===== config.mk =====
export PLATFORM = asap7
export DESIGN_NAME = mul_div_unit_flat
export DESIGN_NICKNAME = d
export VERILOG_FILES = /design/src/rtl/legv8_pkg.sv /design/src/rtl/mul_div_unit_if.sv /design/src/rtl/md_twos_negate.sv /design/src/rtl/mul_div_unit.sv /design/src/flat_wrapper.sv
export SDC_FILE = /design/constraint.sdc
export NUM_CORES = 2
export LEC_CHECK = 0
export ABC_AREA = 1
export BUFFER_PORTS_ARGS = -buffer_cell BUFx2_ASAP7_75t_R
export CAP_MARGIN = 20
export CORE_MARGIN = 0.75
export CORE_UTILIZATION = 55
export CORNER = TC
export CTS_CLUSTER_DIAMETER = 15
export DETAILED_ROUTE_END_ITERATION = 10
export GPL_TIMING_DRIVEN = 0
export PLACE_DENSITY_LB_ADDON = 0.05
export SLEW_MARGIN = 40
export SYNTH_ARGS = -nofsm -noshare
export SYNTH_HDL_FRONTEND = slang
export SYNTH_HIERARCHICAL = 1
export SYNTH_MINIMUM_KEEP_SIZE = 0
export SYNTH_SLANG_ARGS = --single-unit

===== constraint.sdc =====
# times in ps, capacitances in fF
create_clock -name clk -period 2130 [get_ports clk]
set_input_delay 319.5 -clock clk [delete_from_list [all_inputs] [get_ports clk]]
set_output_delay 319.5 -clock clk [all_outputs]
set_load 0.5 [all_outputs]

===== src/rtl/legv8_pkg.sv =====
// rtl/legv8_pkg.sv - shared LEGv8 constants: mul/div op encodings, XZR index, default widths
package legv8_pkg;
    localparam int DEF_WIDTH      = 64;
    localparam int DEF_REG_ADDR_W = 5;
    localparam int XZR_IDX        = 31;

    localparam logic [2:0] OP_MUL   = 3'b000;
    localparam logic [2:0] OP_SMULH = 3'b001;
    localparam logic [2:0] OP_UMULH = 3'b010;
    localparam logic [2:0] OP_SDIV  = 3'b100;
    localparam logic [2:0] OP_UDIV  = 3'b101;

    function automatic logic op_is_legal(input logic [2:0] op);
        return (op == OP_MUL) || (op == OP_SMULH) || (op == OP_UMULH) ||
               (op == OP_SDIV) || (op == OP_UDIV);
    endfunction

    function automatic logic op_is_div(input logic [2:0] op);
        return (op == OP_SDIV) || (op == OP_UDIV);
    endfunction

    function automatic logic op_is_signed(input logic [2:0] op);
        return (op == OP_SMULH) || (op == OP_SDIV);
    endfunction
endpackage


===== src/rtl/mul_div_unit_if.sv =====
// rtl/mul_div_unit_if.sv - request/response bundle between issue logic and the mul/div unit
interface mul_div_unit_if
    import legv8_pkg::*;
#(
    parameter int WIDTH      = DEF_WIDTH,
    parameter int REG_ADDR_W = DEF_REG_ADDR_W
);
    logic                  start;
    logic [2:0]            op;
    logic [WIDTH-1:0]      operand_a;
    logic [WIDTH-1:0]      operand_b;
    logic [REG_ADDR_W-1:0] dest_reg;
    logic                  flush;
    logic                  ready;
    logic                  done;
    logic [WIDTH-1:0]      result;
    logic [REG_ADDR_W-1:0] result_reg;
    logic                  reg_write;

    modport master (
        output start, op, operand_a, operand_b, dest_reg, flush,
        input  ready, done, result, result_reg, reg_write
    );

    modport slave (
        input  start, op, operand_a, operand_b, dest_reg, flush,
        output ready, done, result, result_reg, reg_write
    );
endinterface


===== src/rtl/md_twos_negate.sv =====
// rtl/md_twos_negate.sv - conditional two's-complement negate
module md_twos_negate #(
    parameter int WIDTH = 64
) (
    input  logic             i_neg,
    input  logic [WIDTH-1:0] i_value,
    output logic [WIDTH-1:0] o_value
);
    assign o_value = i_neg ? (~i_value + WIDTH'(1)) : i_value;
endmodule


===== src/rtl/mul_div_unit.sv =====
// rtl/mul_div_unit.sv - iterative one-bit-per-cycle MUL/SMULH/UMULH/SDIV/UDIV unit
module mul_div_unit
    import legv8_pkg::*;
#(
    parameter int WIDTH      = DEF_WIDTH,
    parameter int REG_ADDR_W = DEF_REG_ADDR_W
) (
    input  logic           clk,
    input  logic           rst,
    mul_div_unit_if.slave  bus
);
    localparam int CW = $clog2(WIDTH) + 1;

    typedef enum logic [1:0] {IDLE, CALC, FIX, DONE} state_t;

    state_t                r_state, w_next;
    logic [2:0]            r_op;
    logic [REG_ADDR_W-1:0] r_dest, r_result_reg;
    logic [CW-1:0]         r_iter;
    logic                  r_neg, r_b_zero;
    logic [WIDTH-1:0]      r_hi, r_lo, r_a, r_result;

    logic                  w_accept, w_signed_in, w_div_in;
    logic [WIDTH-1:0]      w_abs_a, w_abs_b;
    logic [WIDTH:0]        w_mul_sum, w_div_sh;
    logic                  w_div_ge;
    logic [WIDTH-1:0]      w_div_diff, w_div_rem, w_result;
    logic [2*WIDTH-1:0]    w_fix_in, w_fix_out;

    assign w_accept    = (r_state == IDLE) && bus.start && !bus.flush;
    assign w_signed_in = op_is_signed(bus.op);
    assign w_div_in    = op_is_div(bus.op);

    md_twos_negate #(.WIDTH(WIDTH)) u_abs_a (
        .i_neg(w_signed_in & bus.operand_a[WIDTH-1]), .i_value(bus.operand_a), .o_value(w_abs_a));
    md_twos_negate #(.WIDTH(WIDTH)) u_abs_b (
        .i_neg(w_signed_in & bus.operand_b[WIDTH-1]), .i_value(bus.operand_b), .o_value(w_abs_b));

    // Multiply: {r_hi,r_lo} shifts right with r_lo holding the unconsumed multiplier bits.
    assign w_mul_sum = {1'b0, r_hi} + (r_lo[0] ? {1'b0, r_a} : '0);

    // Divide: r_hi is the partial remainder, r_lo shifts dividend out and quotient in.
    assign w_div_sh   = {r_hi, r_lo[WIDTH-1]};
    assign w_div_ge   = w_div_sh >= {1'b0, r_a};
    assign w_div_diff = w_div_sh[WIDTH-1:0] - r_a;
    assign w_div_rem  = w_div_ge ? w_div_diff : w_div_sh[WIDTH-1:0];

    assign w_fix_in = op_is_div(r_op) ? {{WIDTH{1'b0}}, r_lo} : {r_hi, r_lo};

    md_twos_negate #(.WIDTH(2*WIDTH)) u_fix (
        .i_neg(r_neg), .i_value(w_fix_in), .o_value(w_fix_out));

    always_comb begin
        w_result = '0;
        case (r_op)
            OP_MUL:            w_result = w_fix_out[WIDTH-1:0];
            OP_SMULH, OP_UMULH: w_result = w_fix_out[2*WIDTH-1:WIDTH];
            OP_SDIV, OP_UDIV:  w_result = r_b_zero ? '0 : w_fix_out[WIDTH-1:0];
            default:           w_result = '0;
        endcase
    end

    always_comb begin
        w_next = r_state;
        case (r_state)
            IDLE:    if (w_accept) w_next = CALC;
            CALC:    if (bus.flush) w_next = IDLE;
                     else if (r_iter == CW'(WIDTH)) w_next = FIX;
            FIX:     w_next = bus.flush ? IDLE : DONE;
            DONE:    w_next = IDLE;
            default: w_next = IDLE;
        endcase
    end

    always_ff @(posedge clk or posedge rst) begin
        if (rst) r_state <= IDLE;
        else     r_state <= w_next;
    end

    always_ff @(posedge clk or posedge rst) begin
        if (rst) begin
            r_op         <= '0;
            r_dest       <= '0;
            r_result_reg <= '0;
            r_iter       <= '0;
            r_neg        <= 1'b0;
            r_b_zero     <= 1'b0;
            r_hi         <= '0;
            r_lo         <= '0;
            r_a          <= '0;
            r_result     <= '0;
        end else begin
            case (r_state)
                IDLE: if (w_accept) begin
                    r_op     <= bus.op;
                    r_dest   <= bus.dest_reg;
                    r_iter   <= '0;
                    r_neg    <= w_signed_in & (bus.operand_a[WIDTH-1] ^ bus.operand_b[WIDTH-1]);
                    r_b_zero <= (bus.operand_b == '0);
                    r_hi     <= '0;
                    r_lo     <= w_div_in ? w_abs_a : w_abs_b;
                    r_a      <= w_div_in ? w_abs_b : w_abs_a;
                end
                CALC: if (r_iter != CW'(WIDTH)) begin
                    r_iter <= r_iter + CW'(1);
                    if (op_is_div(r_op)) begin
                        r_hi <= w_div_rem;
                        r_lo <= {r_lo[WIDTH-2:0], w_div_ge};
                    end else begin
                        r_hi <= w_mul_sum[WIDTH:1];
                        r_lo <= {w_mul_sum[0], r_lo[WIDTH-1:1]};
                    end
                end
                FIX: if (!bus.flush) begin
                    r_result     <= w_result;
                    r_result_reg <= r_dest;
                end
                default: ;
            endcase
        end
    end

    assign bus.ready      = (r_state == IDLE);
    assign bus.done       = (r_state == DONE);
    assign bus.result     = r_result;
    assign bus.result_reg = r_result_reg;
    assign bus.reg_write  = (r_state == DONE) && op_is_legal(r_op) &&
                            (r_result_reg != REG_ADDR_W'(XZR_IDX));
endmodule


===== src/flat_wrapper.sv =====
// flat-port wrapper written by rule: the top's interface ports become plain ports
module mul_div_unit_flat import legv8_pkg::*;
#(
    parameter int WIDTH      = DEF_WIDTH,
    parameter int REG_ADDR_W = DEF_REG_ADDR_W
)
  (clk, rst, bus_start, bus_op, bus_operand_a, bus_operand_b, bus_dest_reg, bus_flush, bus_ready, bus_done, bus_result, bus_result_reg, bus_reg_write);
  mul_div_unit_if #(.WIDTH(WIDTH), .REG_ADDR_W(REG_ADDR_W)) bus_i ();
  input  logic clk;
  input  logic rst;
  input wire logic [$bits(bus_i.start)-1:0] bus_start;
  input wire logic [$bits(bus_i.op)-1:0] bus_op;
  input wire logic [$bits(bus_i.operand_a)-1:0] bus_operand_a;
  input wire logic [$bits(bus_i.operand_b)-1:0] bus_operand_b;
  input wire logic [$bits(bus_i.dest_reg)-1:0] bus_dest_reg;
  input wire logic [$bits(bus_i.flush)-1:0] bus_flush;
  output wire logic [$bits(bus_i.ready)-1:0] bus_ready;
  output wire logic [$bits(bus_i.done)-1:0] bus_done;
  output wire logic [$bits(bus_i.result)-1:0] bus_result;
  output wire logic [$bits(bus_i.result_reg)-1:0] bus_result_reg;
  output wire logic [$bits(bus_i.reg_write)-1:0] bus_reg_write;
  assign bus_i.start = bus_start;
  assign bus_i.op = bus_op;
  assign bus_i.operand_a = bus_operand_a;
  assign bus_i.operand_b = bus_operand_b;
  assign bus_i.dest_reg = bus_dest_reg;
  assign bus_i.flush = bus_flush;
  assign bus_ready = bus_i.ready;
  assign bus_done = bus_i.done;
  assign bus_result = bus_i.result;
  assign bus_result_reg = bus_i.result_reg;
  assign bus_reg_write = bus_i.reg_write;
  mul_div_unit #(.WIDTH(WIDTH), .REG_ADDR_W(REG_ADDR_W)) u_core (.clk(clk), .rst(rst), .bus(bus_i));
endmodule

# Word level (Yosys, flattened, before mapping)
# Index checks and enable logic that the tools add are counted.
[word_totals]
reg_bits = 280
in_bits = 140
out_inout_bits = 72
wordCells = 90
[classes]
addsub = 6
n_lt_le_gt_ge = 1
n_eq_ne = 16
muxes = 26
bitwise_logic = 8
n_reduce_logical = 22
[op_table]
columns = ["cell", "count"]
rows = [
  ["2-to-1 mux 64 bit", 13],
  ["2-to-1 mux 128 bit", 2],
  ["one-hot mux 64 bit (2 select lines)", 2],
  ["one-hot mux 64 bit (3 select lines)", 1],
  ["adder 128 x 1 -> 128 bit (second input constant)", 1],
  ["adder 64 x 1 -> 64 bit (second input constant)", 2],
  ["NOT 128 bit", 1],
  ["NOT 64 bit", 2],
  ["adder 64 x 65 -> 65 bit", 1],
  [">= comparator 65 x 64 -> 1 bit", 1],
  ["logical NOT 64 bit", 1],
  ["subtractor 64 bit", 1],
  ["2-to-1 mux 7 bit", 2],
  ["one-hot mux 7 bit (2 select lines)", 1],
  ["equality test 3 bit (second input constant)", 4],
  ["2-to-1 mux 2 bit", 4],
  ["one-hot mux 2 bit (4 select lines)", 1],
  ["adder 7 x 1 -> 7 bit (second input constant)", 1],
  ["equality test 7 bit (second input constant)", 1],
  ["logical OR 1 bit", 7],
  ["inequality test 7 bit (second input constant)", 1],
  ["equality test 3 x 1 -> 1 bit (second input constant)", 2],
  ["AND reduction 2 bit", 3],
  ["inequality test 5 bit (second input constant)", 1],
  ["other kinds (15)", 23],
]

# Logic depth before layout (Yosys ltp)
[depth]
ltp_word = 8
ltp_mapped = 18

# By module
# The synthesis kept the hierarchy.
[by_module_without_submodules]
columns = ["module", "n_inst", "cells_per_inst", "area_each_um2", "seq_area_each_um2"]
rows = [
  ["mul_div_unit", 1, 4702, 522.460, 106.142],
  ["md_twos_negate (u_core.u_fix)", 1, 1069, 104.203, 0.000],
  ["md_twos_negate (u_core.u_abs_a ...)", 2, 414, 42.603, 0.000],
]

# Worst setup path after synthesis
# No wires, ideal clock.
[synth_path]
path_type = "input to register"
from = "input port bus_op[2]"
to = "register u_core.r_lo[21]"
setup_time_ps = 8.5
t_arrival_ps = 642.2
path_slack_ps = 1479.3
stages = 12
n_path_buf = 3
path_cell_list = "BUFx2 AOI21x1 OAI21x1 NOR2x1 BUFx5 INVx1 BUFx2 AO31x2 XNOR2x2 OR3x1 AO32x1 AO21x1"
[synth_via]
elab_chain_len = 7
[synth_rtl]
columns = ["item", "line_no", "rtl"]
rows = [
  ["from (decl)", "flat_wrapper.sv:12", "input wire logic [$bits(bus_i.op)-1:0] bus_op;"],
  ["equality test 3 x 1 -> 1 bit / equality test 3 bit (equally long branches)", "legv8_pkg.sv:23", "return (op == OP_SMULH) || (op == OP_SDIV);"],
  ["logical OR 1 bit *", "legv8_pkg.sv:23", ""],
  ["bitwise AND 1 bit *", "mul_div_unit.sv:35", ".i_neg(w_signed_in & bus.operand_a[WIDTH-1]), .i_value(bus.operand_a), .o_value(w_abs_a));"],
  ["2-to-1 mux 64 bit *", "md_twos_negate.sv:9", "assign o_value = i_neg ? (~i_value + WIDTH'(1)) : i_value;"],
  ["net u_core.w_abs_a[21]", "mul_div_unit.sv:24", "logic [WIDTH-1:0] w_abs_a, w_abs_b;"],
  ["2-to-1 mux 64 bit *", "mul_div_unit.sv:101", "r_lo <= w_div_in ? w_abs_a : w_abs_b;"],
  ["2-to-1 mux 64 bit *", "mul_div_unit.sv:94", "IDLE: if (w_accept) begin"],
  ["one-hot mux 64 bit (2 select lines) *", "mul_div_unit.sv:93", "case (r_state)"],
  ["to (signal assigned)", "mul_div_unit.sv:101", ""],
  ["to (signal assigned)", "mul_div_unit.sv:108", "r_lo <= {r_lo[WIDTH-2:0], w_div_ge};"],
  ["to (signal assigned)", "mul_div_unit.sv:111", "r_lo <= {w_mul_sum[0], r_lo[WIDTH-1:1]};"],
  ["to (decl)", "mul_div_unit.sv:21", "logic [WIDTH-1:0] r_hi, r_lo, r_a, r_result;"],
]
# The timed path passes the listed nets; every way through them passes the cells marked *. The select of a mux whose other input is x is not followed.
# A chain may end at the register's enable or synchronous reset.

# Final worst setup path
[layout_path]
from = "register u_core.r_op[1]"
to = "register u_core.r_result[36], in the netlist u_core/bus.result[36]"
[layout_via]
elab_chain_len = 7
[layout_rtl]
columns = ["item", "line_no", "rtl"]
rows = [
  ["from (decl)", "mul_div_unit.sv:17", "logic [2:0] r_op;"],
  ["from (signal assigned)", "mul_div_unit.sv:95", "r_op <= bus.op;"],
  ["equality test 3 bit", "legv8_pkg.sv:19", "return (op == OP_SDIV) || (op == OP_UDIV);"],
  ["logical OR 1 bit *", "legv8_pkg.sv:19", ""],
  ["2-to-1 mux 128 bit *", "mul_div_unit.sv:48", "assign w_fix_in = op_is_div(r_op) ? {{WIDTH{1'b0}}, r_lo} : {r_hi, r_lo};"],
  ["net u_core.w_fix_in[71]", "mul_div_unit.sv:28", "logic [2*WIDTH-1:0] w_fix_in, w_fix_out;"],
  ["NOT 128 bit *", "md_twos_negate.sv:9", ""],
  ["adder 128 x 1 -> 128 bit *", "md_twos_negate.sv:9", ""],
  ["2-to-1 mux 128 bit *", "md_twos_negate.sv:9", ""],
  ["net u_core.w_fix_out[100]", "mul_div_unit.sv:28", ""],
  ["one-hot mux 64 bit (3 select lines) *", "mul_div_unit.sv:55", "case (r_op)"],
  ["to (signal assigned)", "mul_div_unit.sv:115", "r_result <= w_result;"],
  ["to (decl)", "mul_div_unit.sv:21", ""],
]
# The timed path passes the listed nets; every way through them passes the cells marked *.

==> out/metrics.yaml <==
status: "complete, no violations"
synthDistinctLibCells: 47
grt_pass1_wl_um: 33900
largest_reg_flops: 69
tritoncts: "built"
viasPerCell: 8.17
max_cap_violations: 0
vias: 61000
hold_path.class: "flip-flop to flip-flop"
postCtsSetupRepairBufs: 0
busiest_layer: "M2"
slew_headroom_pct: 62.4
wl_m2_um: 8140
rows: 133
numCtsBuffers: 20
portBuffers: 211
period_share_pct: 32.7
clk_pin_slew_ps: 17
max_freq_mhz: 1440
fp.coreArea_sq_mm: 0.00129
endpoint_kind: "flip-flop"
syn_area_per_cell_sq_um: 0.108
wl_m4_um: 4320
grt_max_degree: 38
m2_usage_pct: 46.3
p_per_area_mw_per_mm2: 3830
tightest_slew_ps: 120
synthCells: 6599
p_leak_nw: 543
grt_pass1_vias: 51800
finalCriticalPeriod_ps: 696
synth_seq_cells: 280
fin_total_pwr_mw: 2.91
io_pins: 212
setup_viol: 0
drt_iter0_markers: 1043
ys.flop_type: "DFFASRHQNx1"
grt-ovfl-total: 0
ir_drop_mv: 1.28
crit_chain: "INVx1, NOR2x1, BUFx2, BUFx2, BUFx2, NOR2x1, NOR2x1, NAND2x1, NOR2x1, NAND2x1, NOR2x1, AOI21x1, NOR2x1, XOR2x2, AO22x1, AO21x1"
clk_latency_ps: 100
clkSinkCount: 280
place_congestion: 0.716
finalHoldViolations: 0
slowest_stage: "DFFASRHQNx1"
drive_gt1_share_pct: 20.3
die_w_um: 37.5
cts-htree-levels: 1
holdBufCountCts: 0
final_common_cell: "NOR2x1"
worst-path-buf-inv: 4
post_cts_resized: 0
synth_seq_area_share_pct: 14.9
hpwl_um: 21600
start_util_pct: 55.1
syn2layout_area_growth_pct: 6.79
crit_path_max_incr_delay_ps: 73
m3_usage_pct: 40.4
route.detailed.drc: 0
critPathRequiredTime_ps: 2208
wl_um: 24700
skew_ps: 11.9
final_cell_mix: "NOR2x1, NAND2x1, INVx1"
cp_top_family: "simple AND/OR/NAND/NOR gates"
ant_nets: 0
m4_usage_pct: 10.2
wl_per_cell_um: 3.31
die_h_um: 37.5
arrival_ps: 774
cp_max_fo: 10
dieArea_sq_mm: 0.00140
crit_type: "flip-flop to flip-flop"
dr.pass1.iters: 4
async_flop_share_pct: 100
cpMostUsedCell: "NOR2x1"
slew_violations: 0
ys_warn_count: 36
root_buffer: "BUFx8"
clockBufferDepth: 3
wl_m3_um: 11500
fin_nets: 7261
syn-cell-area_sq_um: 712
tns_ps: 0
rsz0062_at_grt: "false"
critPathLaunchType: "flip-flop"
grt_util_all_layers_pct: 20.5
antenna_cells: 0
## kinds of logic (layout without fill, tap and decap cells)
| kind of cell | Yosys count | in the layout | share of synthesized area [%] |
|---|---|---|---|
| compound gates | 1837 | 1837 | 28.2 |
| other cells | 1 | 280 | 0.00614 |
| flops | 280 | 280 | 14.9 |
| buf+inv | 1091 | 1345 | 8.60 |
| simple gates | 2944 | 2944 | 38.2 |
| xor+xnor | 442 | 442 | 9.99 |
| fa+ha+maj | 4 | 4 | 0.0942 |
## power by group
group,switching [mW],internal [mW]
clock,0.0683,0.0733
combinational,1.52,0.912
sequential,0.0704,0.264
total,1.66,1.25
## worst paths after layout
path                                 start                    end  slack, ps  depth (start not counted)
setup reg to reg            u_core/r_op[1]  u_core/bus.result[36]       1434                         16
max in group asynchronous              rst        u_core/r_lo[63]       1679                          6
min in group asynchronous              rst  u_core/bus.result[37]        226                          2
hold / removal             u_core/r_b_zero        u_core/r_b_zero         59                          1
hold reg to reg            u_core/r_b_zero        u_core/r_b_zero         59                          1
setup / recovery            u_core/r_op[1]  u_core/bus.result[36]       1434                         16
## synthesized netlist by cell type, drive strengths merged (68+ instances only)
cell type  number  area share, %
XNOR2         153            3.5
DFFASRHQN     280             15
AND2          116            1.4
AOI21         480            7.9
NOR2         1314             17
INV           789            4.9
XOR2          289            6.5
AND3          102            1.3
BUF           302            3.7
AO22           68            1.3
AO21          467            5.7
OR3            98            1.2
OAI21         527            8.6
NAND2        1194             15
OA21          193            2.8
## worst register-to-register path: cells and delay by family, from the launching register on
| kind | cells | stage delay, ps |
|---|---|---|
| AO/OA/AOI/OAI | 3 | 66 |
| XOR/XNOR | 1 | 39 |
| buffers and inverters | 4 | 218 |
| flip-flops | 1 | 73 |
| AND/OR/NAND/NOR | 8 | 282 |
## metrics by stage
step                      util (%)  cells  setup slack, ps  hold slack (ps)  instance area [sq um]
after floorplan                  -   6878             1036             54.4                    724
after global placement        58.0   7422              744             58.2                    749
after detailed placement      58.2   7430             1390             60.1                    752
after CTS                     58.9   7465             1458             59.6                    760
after global routing          58.9   7465             1430             60.7                    760
final                         58.9   7465             1434             59.5                    760
## layout make-up
cell class / count / area [sq um]
plain buffers: 302 / 26.5
clock buffers: 26 / 7.13
clock inverters: 9 / 1.28
fillers: 8089 / 531
inverters: 789 / 34.8
multi-input cells: 5227 / 544
flip-flops and latches: 280 / 106
well taps: 333 / 9.71
tie cells: 280 / 12.2
repair buffers: 219 / 17.9
## metal layers
layer  share of wire (%)  vias up
M1                     -    21900
M2                    33    33600
M3                    46     5030
M4                    18      497
M5                   2.7       40
M6                  0.30        0
M7                     0        -
No activity file was read; power rests on OpenSTA's default activity.
